## src/rtl/uart_alu_sequencer.sv

```systemverilog
// UART <-> ALU command sequencer: collects A, B and opcode bytes, holds them
// on the ALU inputs, captures the result and hands it to the UART transmitter.
//
// Ports:
//   i_clock, i_reset    : clock, synchronous active-high reset
//   i_rx_done/i_rx_data : received-byte strobe and byte
//   i_alu_result        : combinational ALU output
//   i_tx_done           : transmitter finished the byte
//   o_data_a/o_data_b   : ALU operands (raw bytes)
//   o_operation         : ALU opcode (low NB_OP bits of the third byte)
//   o_tx_start/o_tx_data: transmit request pulse and registered byte
//   o_busy              : command in execution or transmission
//   o_overrun/o_timeout : single-cycle event pulses
module uart_alu_sequencer #(
    parameter int NB_DATA        = 8,
    parameter int NB_OP          = 6,
    parameter int TIMEOUT_CYCLES = 1000000,
    parameter int NB_TIMER       = 20
) (
    input  logic               i_clock,
    input  logic               i_reset,
    input  logic               i_rx_done,
    input  logic [NB_DATA-1:0] i_rx_data,
    input  logic [NB_DATA-1:0] i_alu_result,
    input  logic               i_tx_done,
    output logic [NB_DATA-1:0] o_data_a,
    output logic [NB_DATA-1:0] o_data_b,
    output logic [NB_OP-1:0]   o_operation,
    output logic               o_tx_start,
    output logic [NB_DATA-1:0] o_tx_data,
    output logic               o_busy,
    output logic               o_overrun,
    output logic               o_timeout
);

    typedef enum logic [2:0] {
        ST_WAIT_A,
        ST_WAIT_B,
        ST_WAIT_OP,
        ST_EXEC,
        ST_SEND,
        ST_WAIT_TX
    } state_t;

    localparam logic [NB_TIMER-1:0] TIMER_LAST =
        NB_TIMER'(TIMEOUT_CYCLES - 1);

    state_t               state_q, state_d;
    logic [NB_TIMER-1:0]  timer_q, timer_d;
    logic [NB_DATA-1:0]   data_a_q, data_a_d;
    logic [NB_DATA-1:0]   data_b_q, data_b_d;
    logic [NB_OP-1:0]     op_q, op_d;
    logic [NB_DATA-1:0]   tx_data_q, tx_data_d;
    logic                 tx_start_q, tx_start_d;
    logic                 busy_q, busy_d;
    logic                 overrun_q, overrun_d;
    logic                 timeout_q, timeout_d;
    logic                 busy_now;

    assign busy_now = (state_q == ST_EXEC) || (state_q == ST_SEND)
                   || (state_q == ST_WAIT_TX);

    always_comb begin
        state_d   = state_q;
        timer_d   = '0;
        data_a_d  = data_a_q;
        data_b_d  = data_b_q;
        op_d      = op_q;
        tx_data_d = tx_data_q;
        timeout_d = 1'b0;
        unique case (state_q)
            ST_WAIT_A: begin
                if (i_rx_done) begin
                    data_a_d = i_rx_data;
                    state_d  = ST_WAIT_B;
                end
            end
            ST_WAIT_B: begin
                if (i_rx_done) begin
                    data_b_d = i_rx_data;
                    state_d  = ST_WAIT_OP;
                end else if (timer_q == TIMER_LAST) begin
                    state_d   = ST_WAIT_A;
                    timeout_d = 1'b1;
                end else begin
                    timer_d = timer_q + 1'b1;
                end
            end
            ST_WAIT_OP: begin
                if (i_rx_done) begin
                    op_d    = i_rx_data[NB_OP-1:0];
                    state_d = ST_EXEC;
                end else if (timer_q == TIMER_LAST) begin
                    state_d   = ST_WAIT_A;
                    timeout_d = 1'b1;
                end else begin
                    timer_d = timer_q + 1'b1;
                end
            end
            ST_EXEC: begin
                tx_data_d = i_alu_result;
                state_d   = ST_SEND;
            end
            ST_SEND: begin
                state_d = ST_WAIT_TX;
            end
            ST_WAIT_TX: begin
                if (i_tx_done) begin
                    state_d = ST_WAIT_A;
                end
            end
            default: begin
                state_d = ST_WAIT_A;
            end
        endcase
        // A byte arriving mid-execution is dropped, never queued.
        overrun_d  = busy_now && i_rx_done;
        tx_start_d = (state_d == ST_SEND);
        busy_d     = (state_d == ST_EXEC) || (state_d == ST_SEND)
                  || (state_d == ST_WAIT_TX);
    end

    always_ff @(posedge i_clock) begin
        if (i_reset) begin
            state_q    <= ST_WAIT_A;
            timer_q    <= '0;
            data_a_q   <= '0;
            data_b_q   <= '0;
            op_q       <= '0;
            tx_data_q  <= '0;
            tx_start_q <= 1'b0;
            busy_q     <= 1'b0;
            overrun_q  <= 1'b0;
            timeout_q  <= 1'b0;
        end else begin
            state_q    <= state_d;
            timer_q    <= timer_d;
            data_a_q   <= data_a_d;
            data_b_q   <= data_b_d;
            op_q       <= op_d;
            tx_data_q  <= tx_data_d;
            tx_start_q <= tx_start_d;
            busy_q     <= busy_d;
            overrun_q  <= overrun_d;
            timeout_q  <= timeout_d;
        end
    end

    assign o_data_a    = data_a_q;
    assign o_data_b    = data_b_q;
    assign o_operation = op_q;
    assign o_tx_start  = tx_start_q;
    assign o_tx_data   = tx_data_q;
    assign o_busy      = busy_q;
    assign o_overrun   = overrun_q;
    assign o_timeout   = timeout_q;

endmodule

```

## config.mk

```make
export PLATFORM = asap7
export DESIGN_NAME = uart_alu_sequencer
export DESIGN_NICKNAME = d
export VERILOG_FILES = /design/src/rtl/uart_alu_sequencer.sv
export SDC_FILE = /design/constraint.sdc
export NUM_CORES = 1
export LEC_CHECK = 0
export ABC_CLOCK_PERIOD_IN_PS = 280
export BUFFER_PORTS_ARGS = -buffer_cell BUFx2_ASAP7_75t_R
export CAP_MARGIN = 25
export CORE_MARGIN = 1.2
export CORE_UTILIZATION = 55
export CORNER = BC
export CTS_BUF_LIST = BUFx4_ASAP7_75t_R
export CTS_CLUSTER_DIAMETER = 5
export DETAILED_ROUTE_END_ITERATION = 16
export MAX_ROUTING_LAYER = M5
export PLACE_DENSITY = 0.81
export SLEW_MARGIN = 20
export SYNTH_ARGS = -nofsm -noshare
export SYNTH_HDL_FRONTEND = slang
export SYNTH_SLANG_ARGS = --single-unit
```

## constraint.sdc

```tcl
# times in ps, capacitances in fF
create_clock -name i_clock -period 280 [get_ports i_clock]
set_clock_uncertainty 5 [all_clocks]
set_input_delay 0 -clock i_clock [delete_from_list [all_inputs] [get_ports i_clock]]
set_output_delay 0 -clock i_clock [all_outputs]
set_load 10 [all_outputs]
```

==> load_flow_metrics.sql, run 1 <==
INSERT INTO impl_metrics (metric_group, metric, value, unit) VALUES
('die', 'dieWidth', '10.3', 'um'),
('timing', 'fmaxAchievable', '4290', 'MHz'),
('timing', 'report.final.hold_viol_count', '0', ''),
('clock_tree', 'cts_htree_levels', '3', ''),
('layout', 'layout.nets', '390', ''),
('die', 'fp.dieArea', '106', 'um2'),
('die', 'die-height', '10.3', 'um'),
('place', 'finalWeightedCongestion', '0.577', ''),
('critical_path', 'flop_to_flop_setup_slack', '47', 'ps'),
('synthesis', 'synth.area.top_cells', 'DFFHQNx1_ASAP7_75t_R (48%), OA211x2_ASAP7_75t_R (11%), INVx1_ASAP7_75t_R (5.6%), NAND2x1_ASAP7_75t_R (5.1%), AO21x1_ASAP7_75t_R (4.1%)', ''),
('global_routing', 'grt_first_pass_wirelength', '1110', 'um'),
('die', 'placeableCoreArea', '59.2', 'um2'),
('critical_path', 'timing.critical_path.cells', 'OR5x1, OR4x2, OR4x1, XOR2x2, AND2x4', ''),
('critical_path', 'cp_data_required_time', '312', 'ps'),
('synthesis', 'synth.cell_area', '34.3', 'um2'),
('synthesis', 'yosysWarnings', '1', ''),
('outcome', 'run_status', 'finished clean', ''),
('synthesis', 'ys_seq_area_share', '48.5', '%'),
('global_routing', 'globalRoute.totalOverflow', '0', ''),
('layout', 'num_antenna_cells', '0', ''),
('synthesis', 'synth_flop_cell', 'DFFHQNx1_ASAP7_75t_R', ''),
('pwr', 'fin_total_pwr', '683', 'uW'),
('die', 'rows', '28', ''),
('flow_run', 'timing.max_cap.violations', '0', ''),
('clock_tree', 'post-cts-setup-buffer-count', '0', ''),
('place', 'dp_hpwl', '422', 'um'),
('worst_hold_path', 'type_of_the_most_critical_hold_path', 'input port to flip-flop', ''),
('timing', 'max_slew.worst_pin.slew', '103', 'ps'),
('clock_tree', 'clock_sinks', '57', ''),
('layout', 'drive_gt1_share', '51.5', '%'),
('critical_path', 'setup.worst_path.start_class', 'flip-flop', ''),
('clock_tree', 'worst_skew_pair.late_latency', '45', 'ps'),
('timing', 'fin_crit_sh', '83.3', '%'),
('detailed_routing', 'post_detailed_route_count_of_antenna_violating_nets', '0', ''),
('critical_path', 'cp_top_family', 'simple AND/OR/NAND/NOR gates', ''),
('synthesis', 'post_synth_most_frequent_cells', 'DFFHQNx1_ASAP7_75t_R (57), INVx1_ASAP7_75t_R (44), OA211x2_ASAP7_75t_R (32)', ''),
('timing', 'grt_setup_unrepaired', 'no', ''),
('critical_path', 'worst-endpoint-arrival', '266', 'ps'),
('detailed_routing', 'initialDrtViolationCount', '59', ''),
('detailed_routing', 'first_pass_iters', '3', ''),
('clock_tree', 'tritoncts', 'built', ''),
('critical_path', 'crit_type', 'flip-flop to flip-flop', ''),
('critical_path', 'timing.critical_path.fanout_max', '6', ''),
('clock_tree', 'clockBufferDepth', '2', ''),
('clock_tree', 'clkSlewWorstSetupHoldPaths', '15', 'ps'),
('detailed_routing', 'wl_per_cell', '1.55', 'um'),
('detailed_routing', 'drt_drc_violations_left', '0', ''),
('critical_path', 'timing_endpoint_of_the_critical_path', 'timer_q[15]', ''),
('die', 'pin_count', '54', ''),
('critical_path', 'crit_cells', '5', ''),
('global_routing', 'global_route.usage.total', '10.3', '%'),
('synthesis', 'post_synth_inst_count', '258', ''),
('synthesis', 'async_reset_ff_share', '0', '%'),
('die', 'initial_core_util', '57.9', '%'),
('critical_path', 'critical_path_buf_inv_count', '0', ''),
('global_routing', 'grt_start_max_net_pins', '35', ''),
('critical_path', 'critPathSlowestCell', 'DFFHQNx1_ASAP7_75t_R', ''),
('clock_tree', 'numCtsBuffers', '9', ''),
('detailed_routing', 'routed-via-count', '2638', ''),
('detailed_routing', 'routed_via_density', '6.12', ''),
('detailed_routing', 'detail_route.wirelength', '667', 'um'),
('critical_path', 'critical_path_endpoint_category', 'flip-flop', ''),
('synthesis', 'mappedNetlistNets', '278', ''),
('timing', 'period_needed', '233', 'ps'),
('timing', 'setup_violations', '0', ''),
('pwr', 'p_leak', '27.6', 'nW'),
('synthesis', 'synth.lib_cells_used.distinct', '23', ''),
('synthesis', 'synth_area_per_cell', '0.133', 'um2'),
('synthesis', 'post_synthesis_sequential_element_count', '57', ''),
('synthesis', 'synth_top_area_share', '48.5', '%'),
('critical_path', 'ff2ff_path_depth', '5', '');
## report_power, final
group	switching, mW	internal, mW	leakage, nW
clock network	0.112	0.0986	1.00
registers	0.00710	0.326	9.35
logic	0.0803	0.0577	17.3
total	0.200	0.483	27.6
## logic make-up after synthesis
family	after synthesis	synth area share, %
XOR/XNOR	7	3.28
AND/OR/NAND/NOR	80	21.5
flip-flops	57	48.5
AO/OA/AOI/OAI	59	18.7
buffers and inverters	55	8.08
## worst min-delay path, cell delays in order
cell                 delay, ps
BUFx2_ASAP7_75t_R           10
BUFx2_ASAP7_75t_R           16
BUFx2_ASAP7_75t_R           14
OA211x2_ASAP7_75t_R         22
## routing by layer
| metal | GRT usage (%) | vias to the layer above | part of all wire (%) | wire [um] |
|---|---|---|---|---|
| M7 | - | - | 0 | 0 |
| M2 | 17.7 | 1393 | 42 | 281 |
| M4 | 2.34 | 32 | 5.1 | 34 |
| M5 | 2.93 | 0 | 3.4 | 23 |
| M1 | - | 1091 | - | - |
| M6 | - | 0 | 0 | 0 |
| M3 | 15.6 | 122 | 49 | 327 |
## state kept, by name, indices dropped and copies added, names as in the netlist
signal       flops
o_operation      6
o_data_a         8
timer_q         20
o_tx_data        8
o_tx_start       1
state_q          3
o_data_b         8
o_timeout        1
o_busy           1
o_overrun        1
## final cells by class
class	count	area, um2
Clock buffer	11	1.12
Clock inverter	5	0.292
Fill cell	272	14.5
Inverter	44	1.92
Multi-Input combinational cell	146	14.9
Sequential cell	57	16.6
Tap cell	56	1.63
Timing Repair Buffer	112	8.19
## timing repair
| item | in CTS | in global routing |
|---|---|---|
| resized for setup | 0 | 0 |
| hold buffers | 57 | 0 |
| hold endpoints to repair | 39 | 0 |
## cells in the final DEF, fill, tap and decap left out, drive strengths merged, types with 4 or more instances in the layout
cell    count
BUF       123
DFFHQN     57
INV        49
OA211      32
NAND2      20
AO21       16
AND3       15
OR2        12
AND2        9
XOR2        7
OAI21       6
OR3         5
AND4        5
OR5         5
NOR2        5
OR4         4
## worst min-delay path by stage
stage / start / to / slack, ps / cells after the start
global route: i_rx_done / o_overrun / 1 / 4
floorplan: i_reset / state_q[0] / -10 / 1
finish: i_rx_done / o_overrun / 2 / 4
detailed placement: i_reset / state_q[0] / 6 / 2
global placement: i_reset / state_q[0] / 5 / 2
CTS: i_rx_done / o_overrun / 1 / 4
## metrics by stage
stage               worst slack [ps]  hold WS (ps)  instance area (um2)  utilization [%]  cells
floorplan                       54.6         -10.3                 34.3                -    258
global placement                48.5          5.30                 39.1             66.1    358
detailed placement              44.9          5.92                 39.1             66.1    358
CTS                             48.3          1.14                 44.7             75.5    431
global route                    42.6          1.08                 44.7             75.5    431
finish                          46.8          1.94                 44.7             75.5    431
(Power assumes the default switching activity.)
==> inputs of run 2 (changes only) <==
--- a/config.mk
+++ b/config.mk
@@ -5,7 +5,7 @@
 export SDC_FILE = /design/constraint.sdc
 export NUM_CORES = 1
 export LEC_CHECK = 0
-export ABC_CLOCK_PERIOD_IN_PS = 280
+export ABC_CLOCK_PERIOD_IN_PS = 240
 export BUFFER_PORTS_ARGS = -buffer_cell BUFx2_ASAP7_75t_R
 export CAP_MARGIN = 25
 export CORE_MARGIN = 1.2
==> constraint.sdc (replaced) <==
# times in ps, capacitances in fF
create_clock -name i_clock -period 240 [get_ports i_clock]
set_clock_uncertainty 5 [all_clocks]
set_input_delay 0 -clock i_clock [delete_from_list [all_inputs] [get_ports i_clock]]
set_output_delay 0 -clock i_clock [all_outputs]
set_load 10 [all_outputs]
==> load_flow_metrics.sql, run 2 (synthesis results as in run 1) <==
INSERT INTO impl_metrics (metric_group, metric, value, unit) VALUES
('outcome', 'run_status', 'finished clean', ''),
('die', 'die-height', '10.3', 'um'),
('detailed_routing', 'drt_drc_violations_left', '0', ''),
('pwr', 'switching_share_of_power', '29.4', '%'),
('detailed_routing', 'wl_per_cell', '1.55', 'um'),
('detailed_routing', 'initialDrtViolationCount', '70', ''),
('layout', 'layout.nets', '398', ''),
('timing', 'max_slew_margin', '67.6', '%'),
('place', 'finalWeightedCongestion', '0.592', ''),
('critical_path', 'crit-reg2reg-capture', 'timer_q[15]', ''),
('layout', 'most-common-layout-cells', 'BUFx2_ASAP7_75t_R (111), DFFHQNx1_ASAP7_75t_R (57), INVx1_ASAP7_75t_R (44), OA211x2_ASAP7_75t_R (32), NAND2x1_ASAP7_75t_R (20)', ''),
('global_routing', 'grt_m4_usage', '2.19', '%'),
('pwr', 'powerDensity', '17700', 'mW/mm2'),
('die', 'pin_count', '54', ''),
('timing', 'fin_crit_sh', '89.2', '%'),
('critical_path', 'timing.critical_path.fanout_max', '6', ''),
('timing', 'fmaxAchievable', '4670', 'MHz'),
('die', 'fp.dieArea', '106', 'um2'),
('place', 'place_area', '39.7', 'um2'),
('layout', 'top_register', 'timer_q', ''),
('critical_path', 'crit_type', 'flip-flop to flip-flop', ''),
('global_routing', 'grtUsagem3', '16.1', '%'),
('global_routing', 'global_route.usage.total', '10.7', '%'),
('detailed_routing', 'routed-via-count', '2704', ''),
('global_routing', 'use_m2', '17.8', '%'),
('detailed_routing', 'first_pass_iters', '4', ''),
('pwr', 'power.share.clock', '31.0', '%'),
('timing', 'max_slew.worst_pin.slew', '104', 'ps'),
('place', 'dp_hpwl', '436', 'um'),
('clock_tree', 'clkSlewWorstSetupHoldPaths', '15', 'ps'),
('layout', 'area_delta_synth_final', '32.4', '%'),
('timing', 'period_needed', '214', 'ps'),
('layout', 'layout.cell_area.non_filler', '45.4', 'um2'),
('clock_tree', 'cts_htree_levels', '3', ''),
('worst_hold_path', 'whs_path_cells', '7', ''),
('pwr', 'internal_power', '566', 'uW'),
('die', 'initial_core_util', '57.9', '%'),
('pwr', 'power_frac_seq', '48.6', '%'),
('clock_tree', 'clk_root_buffer_cell', 'BUFx4_ASAP7_75t_R', ''),
('global_routing', 'grt_start_max_net_pins', '35', ''),
('place', 'numPortBuffers', '53', ''),
('timing', 'whs', '6.80', 'ps'),
('clock_tree', 'clockBufferDepth', '2', ''),
('worst_hold_path', 'hold_path_end', 'state_q[0]', ''),
('layout', 'fillers', '291', ''),
('detailed_routing', 'post_detailed_route_count_of_antenna_violating_nets', '0', ''),
('clock_tree', 'clock_sinks', '57', ''),
('critical_path', 'cp_data_required_time', '272', 'ps'),
('critical_path', 'setup.worst_path.start_class', 'flip-flop', ''),
('die', 'placeableCoreArea', '59.2', 'um2'),
('pwr', 'power_frac_comb', '20.4', '%'),
('critical_path', 'timing.critical_path.cells', 'OR5x1, OR4x2, OR4x1, XOR2x2, AND2x4', ''),
('pwr', 'p_switching', '235', 'uW'),
('global_routing', 'grt_first_pass_wirelength', '1150', 'um'),
('critical_path', 'timing.critical_path.slowest_cell_delay', '47', 'ps'),
('layout', 'num_antenna_cells', '0', ''),
('critical_path', 'worst-endpoint-arrival', '247', 'ps'),
('clock_tree', 'post-cts-setup-buffer-count', '0', ''),
('die', 'dieWidth', '10.3', 'um'),
('critical_path', 'ff2ff_path_depth', '5', ''),
('die', 'rows', '28', ''),
('pwr', 'highest_ir_drop_seen_on_vdd', '4.25', 'mV'),
('global_routing', 'vias_in_the_first_global_route', '2530', ''),
('critical_path', 'flop_to_flop_setup_slack', '26', 'ps'),
('clock_tree', 'post_cts_resized', '0', ''),
('clock_tree', 'tritoncts', 'built', ''),
('flow_run', 'timing.max_cap.violations', '0', ''),
('worst_hold_path', 'type_of_the_most_critical_hold_path', 'input port to flip-flop', ''),
('timing', 'setup_tns', '0', 'ps'),
('worst_hold_path', 'hold_path_startpoint', 'i_tx_done', ''),
('pwr', 'p_leak', '28.6', 'nW'),
('timing', 'grt_setup_unrepaired', 'no', ''),
('critical_path', 'regToRegStartpoint', 'timer_q[9]', ''),
('clock_tree', 'worst_skew_pair.late_latency', '45', 'ps'),
('detailed_routing', 'routed_via_density', '6.16', ''),
('critical_path', 'critical_path_endpoint_category', 'flip-flop', ''),
('timing', 'setup_violations', '0', ''),
('layout', 'final_common_cell', 'BUFx2_ASAP7_75t_R', ''),
('layout', 'drive_gt1_share', '52.5', '%'),
('clock_tree', 'numCtsBuffers', '9', ''),
('detailed_routing', 'detail_route.wirelength', '681', 'um'),
('critical_path', 'critPathSlowestCell', 'DFFHQNx1_ASAP7_75t_R', ''),
('layout', 'largest_register_ff_count', '20', ''),
('global_routing', 'globalRoute.totalOverflow', '0', ''),
('global_routing', 'gr-max-usage-layer', 'M2', ''),
('timing', 'slew_viol_final', '0', ''),
('timing', 'report.final.hold_viol_count', '0', '');
## run 2: changes by cell type in the layout (fill, tap and decap cells not counted)
| cell | before | now |
|---|---|---|
| INVx2_ASAP7_75t_R | 5 | 4 |
| INVx3_ASAP7_75t_R | 0 | 1 |
| BUFx3_ASAP7_75t_R | 2 | 9 |
| BUFx2_ASAP7_75t_R | 110 | 111 |
## run 2: layout make-up
class | count | area, um2 | share of cell area [%]
flip-flops and latches | 57 | 16.6 | 36.6
multi-input cells | 146 | 14.9 | 32.8
repair buffers | 120 | 8.88 | 19.6
inverters | 44 | 1.92 | 4.24
well taps | 56 | 1.63 | 3.60
clock buffers | 11 | 1.12 | 2.47
clock inverters | 5 | 0.306 | 0.675
## run 2: worst max-delay path by stage
| stage | from | to | cells past startpoint |
|---|---|---|---|
| after floorplan | timer_q[0] | timer_q[15] | 6 |
| after global placement | timer_q[2] | timer_q[11] | 6 |
| after detailed placement | timer_q[2] | timer_q[11] | 6 |
| after CTS | timer_q[9] | timer_q[15] | 5 |
| after global routing | timer_q[2] | timer_q[11] | 6 |
| final | timer_q[9] | timer_q[15] | 5 |
## run 2: routing by layer
metal	share of wire, %	routed length, um	up-vias
M1	-	-	1107
M2	40	269	1420
M3	49	335	138
M4	6.5	44	39
M5	4.6	31	0
M6	0	0	0
M7	0	0	-
## run 2: repair_timing
item                                   CTS  global route
hold buffers                            57             1
endpoints found under the hold margin   39             1
setup endpoints to repair                0             0
## run 2: power groups by stage
stage / sequential, mW / combinational [mW] / clock [mW]
floorplan: 0.400 / 0.112 / 0
global placement: 0.401 / 0.139 / 0
detailed placement: 0.401 / 0.140 / 0
CTS: 0.389 / 0.162 / 0.249
global route: 0.390 / 0.169 / 0.262
finish: 0.389 / 0.163 / 0.249
## run 2: worst max-delay path, delay by kind of cell (launching register included)
family	cells	cell delay (ps)
flip-flops	1	47
XOR/XNOR	1	29
AND/OR/NAND/NOR	4	124
## run 2: metrics by stage
step	utilization (%)	power, mW	setup WS, ps	instances
floorplan	-	0.512	14.6	258
global placement	67.1	0.540	26.1	365
detailed placement	67.1	0.541	24.1	365
CTS	76.5	0.800	27.5	438
global route	76.7	0.821	21.5	439
finish	76.7	0.801	26.0	439
==> inputs of run 3 (changes only) <==
--- a/config.mk
+++ b/config.mk
@@ -5,6 +5,7 @@
 export SDC_FILE = /design/constraint.sdc
 export NUM_CORES = 1
 export LEC_CHECK = 0
+export ABC_AREA = 1
 export ABC_CLOCK_PERIOD_IN_PS = 240
 export BUFFER_PORTS_ARGS = -buffer_cell BUFx2_ASAP7_75t_R
 export CAP_MARGIN = 25
@@ -14,8 +15,9 @@
 export CTS_BUF_LIST = BUFx4_ASAP7_75t_R
 export CTS_CLUSTER_DIAMETER = 5
 export DETAILED_ROUTE_END_ITERATION = 16
+export HOLD_SLACK_MARGIN = 2.0
 export MAX_ROUTING_LAYER = M5
-export PLACE_DENSITY = 0.81
+export PLACE_DENSITY = 0.8
 export SLEW_MARGIN = 20
 export SYNTH_ARGS = -nofsm -noshare
 export SYNTH_HDL_FRONTEND = slang
==> load_flow_metrics.sql, run 3 <==
INSERT INTO impl_metrics (metric_group, metric, value, unit) VALUES
('pwr', 'switching_share_of_power', '30.2', '%'),
('synthesis', 'synth.area.top_cells', 'DFFHQNx1_ASAP7_75t_R (42%), OA21x2_ASAP7_75t_R (12%), INVx1_ASAP7_75t_R (5.8%), NAND2x1_ASAP7_75t_R (5.3%), NOR2x1_ASAP7_75t_R (4.9%)', ''),
('pwr', 'fin_total_pwr', '796', 'uW'),
('pwr', 'highest_ir_drop_seen_on_vdd', '5.26', 'mV'),
('clock_tree', 'numCtsBuffers', '9', ''),
('critical_path', 'setup.worst_path.start_class', 'flip-flop', ''),
('timing', 'fmaxAchievable', '4720', 'MHz'),
('die', 'fp.dieArea', '119', 'um2'),
('timing', 'report.final.hold_viol_count', '0', ''),
('flow_run', 'timing.max_cap.violations', '0', ''),
('die', 'dieWidth', '10.9', 'um'),
('die', 'initial_core_util', '58.1', '%'),
('pwr', 'power.share.clock', '31.7', '%'),
('global_routing', 'grt_start_max_net_pins', '35', ''),
('synthesis', 'synth_flop_cell', 'DFFHQNx1_ASAP7_75t_R', ''),
('critical_path', 'crit_type', 'flip-flop to flip-flop', ''),
('timing', 'setup_tns', '0', 'ps'),
('pwr', 'powerDensity', '15300', 'mW/mm2'),
('die', 'pin_count', '54', ''),
('timing', 'fin_crit_sh', '88.2', '%'),
('pwr', 'power_frac_comb', '19.8', '%'),
('die', 'placeableCoreArea', '68.2', 'um2'),
('synthesis', 'post_synthesis_sequential_element_count', '57', ''),
('layout', 'most-common-layout-cells', 'BUFx2_ASAP7_75t_R (133), DFFHQNx1_ASAP7_75t_R (57), INVx1_ASAP7_75t_R (53), OA21x2_ASAP7_75t_R (46), NAND2x1_ASAP7_75t_R (24)', ''),
('critical_path', 'worst-endpoint-arrival', '240', 'ps'),
('timing', 'max_slew.worst_pin.slew', '105', 'ps'),
('pwr', 'p_switching', '241', 'uW'),
('detailed_routing', 'post_detailed_route_count_of_antenna_violating_nets', '0', ''),
('place', 'numPortBuffers', '53', ''),
('synthesis', 'synth_top_area_share', '41.9', '%'),
('clock_tree', 'worst_skew_pair.late_latency', '45', 'ps'),
('synthesis', 'synth.lib_cells_used.distinct', '29', ''),
('synthesis', 'synth.cell_area', '39.6', 'um2'),
('critical_path', 'timing.critical_path.fanout_max', '8', ''),
('critical_path', 'critical_path_endpoint_category', 'flip-flop', ''),
('synthesis', 'synth.most_common_cell', 'DFFHQNx1_ASAP7_75t_R', ''),
('detailed_routing', 'drt_drc_violations_left', '0', ''),
('critical_path', 'timing.critical_path.slowest_cell_delay', '58', 'ps'),
('synthesis', 'yosysWarnings', '1', ''),
('timing', 'max_slew_margin', '67.1', '%'),
('timing', 'setup_violations', '0', ''),
('synthesis', 'synth_top_cell_by_area', 'DFFHQNx1_ASAP7_75t_R', ''),
('place', 'placement.setup.worst_slack', '33.3', 'ps'),
('critical_path', 'critPathSlowestCell', 'DFFHQNx1_ASAP7_75t_R', ''),
('die', 'rows', '30', ''),
('timing', 'grt_setup_unrepaired', 'no', ''),
('layout', 'drive_gt1_share', '56.5', '%'),
('place', 'finalWeightedCongestion', '0.614', ''),
('layout', 'final_common_cell', 'BUFx2_ASAP7_75t_R', ''),
('layout', 'top_register', 'timer_q', ''),
('timing', 'final_critical_path_setup_slack', '28.3', 'ps'),
('pwr', 'internal_power', '556', 'uW'),
('clock_tree', 'tritoncts', 'built', ''),
('detailed_routing', 'wl_per_cell', '1.53', 'um'),
('synthesis', 'async_reset_ff_share', '0', '%'),
('global_routing', 'global_route.usage.total', '10.7', '%'),
('synthesis', 'post_synth_most_frequent_cells', 'DFFHQNx1_ASAP7_75t_R (57), INVx1_ASAP7_75t_R (53), OA21x2_ASAP7_75t_R (46)', ''),
('global_routing', 'globalRoute.totalOverflow', '0', ''),
('clock_tree', 'clockBufferDepth', '2', ''),
('synthesis', 'synth_area_per_cell', '0.130', 'um2'),
('detailed_routing', 'initialDrtViolationCount', '35', ''),
('clock_tree', 'post-cts-setup-buffer-count', '0', ''),
('timing', 'period_needed', '212', 'ps'),
('die', 'die-height', '10.9', 'um'),
('global_routing', 'vias_in_the_first_global_route', '2929', ''),
('global_routing', 'grt_first_pass_wirelength', '1290', 'um'),
('detailed_routing', 'first_pass_iters', '4', ''),
('layout', 'largest_register_ff_count', '20', ''),
('pwr', 'p_leak', '33.3', 'nW'),
('layout', 'num_antenna_cells', '0', ''),
('critical_path', 'cp_data_required_time', '269', 'ps'),
('layout', 'layout.nets', '463', ''),
('layout', 'area_delta_synth_final', '31.2', '%'),
('synthesis', 'mappedNetlistNets', '325', ''),
('detailed_routing', 'detail_route.wirelength', '778', 'um'),
('timing', 'slew_viol_final', '0', ''),
('place', 'dp_hpwl', '501', 'um'),
('layout', 'fillers', '324', ''),
('critical_path', 'timing.critical_path.cells', 'INVx2, NOR2x1, NAND2x1, AO21x2, AOI21x1, INVx3, AOI21x1', ''),
('synthesis', 'ys_seq_area_share', '41.9', '%'),
('worst_hold_path', 'type_of_the_most_critical_hold_path', 'input port to flip-flop', ''),
('synthesis', 'post_synth_inst_count', '305', ''),
('clock_tree', 'clk_root_buffer_cell', 'BUFx4_ASAP7_75t_R', ''),
('pwr', 'power_frac_seq', '48.5', '%'),
('clock_tree', 'cts_htree_levels', '3', ''),
('outcome', 'run_status', 'finished clean', ''),
('critical_path', 'cpMostUsedCell', 'AOI21x1_ASAP7_75t_R', ''),
('clock_tree', 'clkSlewWorstSetupHoldPaths', '15', 'ps'),
('detailed_routing', 'routed_via_density', '5.75', ''),
('clock_tree', 'clock_sinks', '57', ''),
('detailed_routing', 'routed-via-count', '2922', '');
[run 3: cell types whose count changed in the layout (fill, tap and decap cells not counted), sizes merged, moves of 7 or more]
cell	before	now
AND2	9	16
AND3	15	8
AO21	16	5
AOI21	1	10
BUF	131	147
INV	49	65
NAND2	20	28
NOR2	5	27
OA21	3	46
OA211	32	10
OR2	12	1
[run 3: routing by layer]
layer  global-route usage [%]  routed length [um]
M6                          -                   0
M2                       16.2                 289
M3                       17.3                 396
M5                       4.33                  43
M7                          -                   0
M4                       2.29                  49
[run 3: logic make-up after synthesis]
kind of cell / Yosys count / synth area share (%)
AND/OR/NAND/NOR: 92 / 24.2
AO/OA/AOI/OAI: 77 / 20.6
buffers and inverters: 69 / 9.12
flip-flops: 57 / 41.9
XOR/XNOR: 10 / 4.05
[run 3: final cells by class]
type / count / area (um2) / area share (%)
tap: 60 / 1.75 / 3.36
clock buffer: 10 / 1.02 / 1.96
multi-input combinational: 179 / 19.4 / 37.3
timing repair buffer: 137 / 10.1 / 19.4
sequential: 57 / 16.6 / 32.0
clock inverter: 6 / 0.423 / 0.813
inverter: 59 / 2.70 / 5.19
[run 3: through the flow]
stage                     cell area, um2  hold WS, ps  instances  utilization [%]
after floorplan                     39.6        -10.3        305                -
after global placement              44.7         5.36        412             65.6
after detailed placement            44.7         5.23        412             65.6
after CTS                           52.0         2.60        508             76.2
after global routing                52.0         2.81        508             76.2
final                               52.0         3.76        508             76.2
[run 3: critical path: cells and delay by family (launching register included)]
family                 cells  cell delay [ps]
buffers and inverters      2               37
AO/OA/AOI/OAI              3               73
AND/OR/NAND/NOR            2               22
flip-flops                 1               58
[run 3: path summary, 6_finish.rpt]
| path | startpoint | endpoint | slack, ps | cells past startpoint |
|---|---|---|---|---|
| setup reg to reg | state_q[1] | timer_q[18] | 28 | 7 |
| setup / recovery | state_q[1] | timer_q[18] | 28 | 7 |
| hold reg to reg | timer_q[5] | timer_q[5] | 35 | 1 |
| hold / removal | i_reset | state_q[0] | 4 | 6 |
[run 3: power by group through the flow]
stage	combinational, mW	sequential (mW)	clock, mW
after global placement	0.127	0.398	0
after CTS	0.156	0.386	0.253
after detailed placement	0.128	0.398	0
final	0.158	0.386	0.252
after floorplan	0.103	0.397	0
after global routing	0.163	0.387	0.264
[run 3: timing repair]
action	in CTS	in global routing
hold endpoints to repair	36	0
hold buffers	80	0
gates resized for setup	0	0
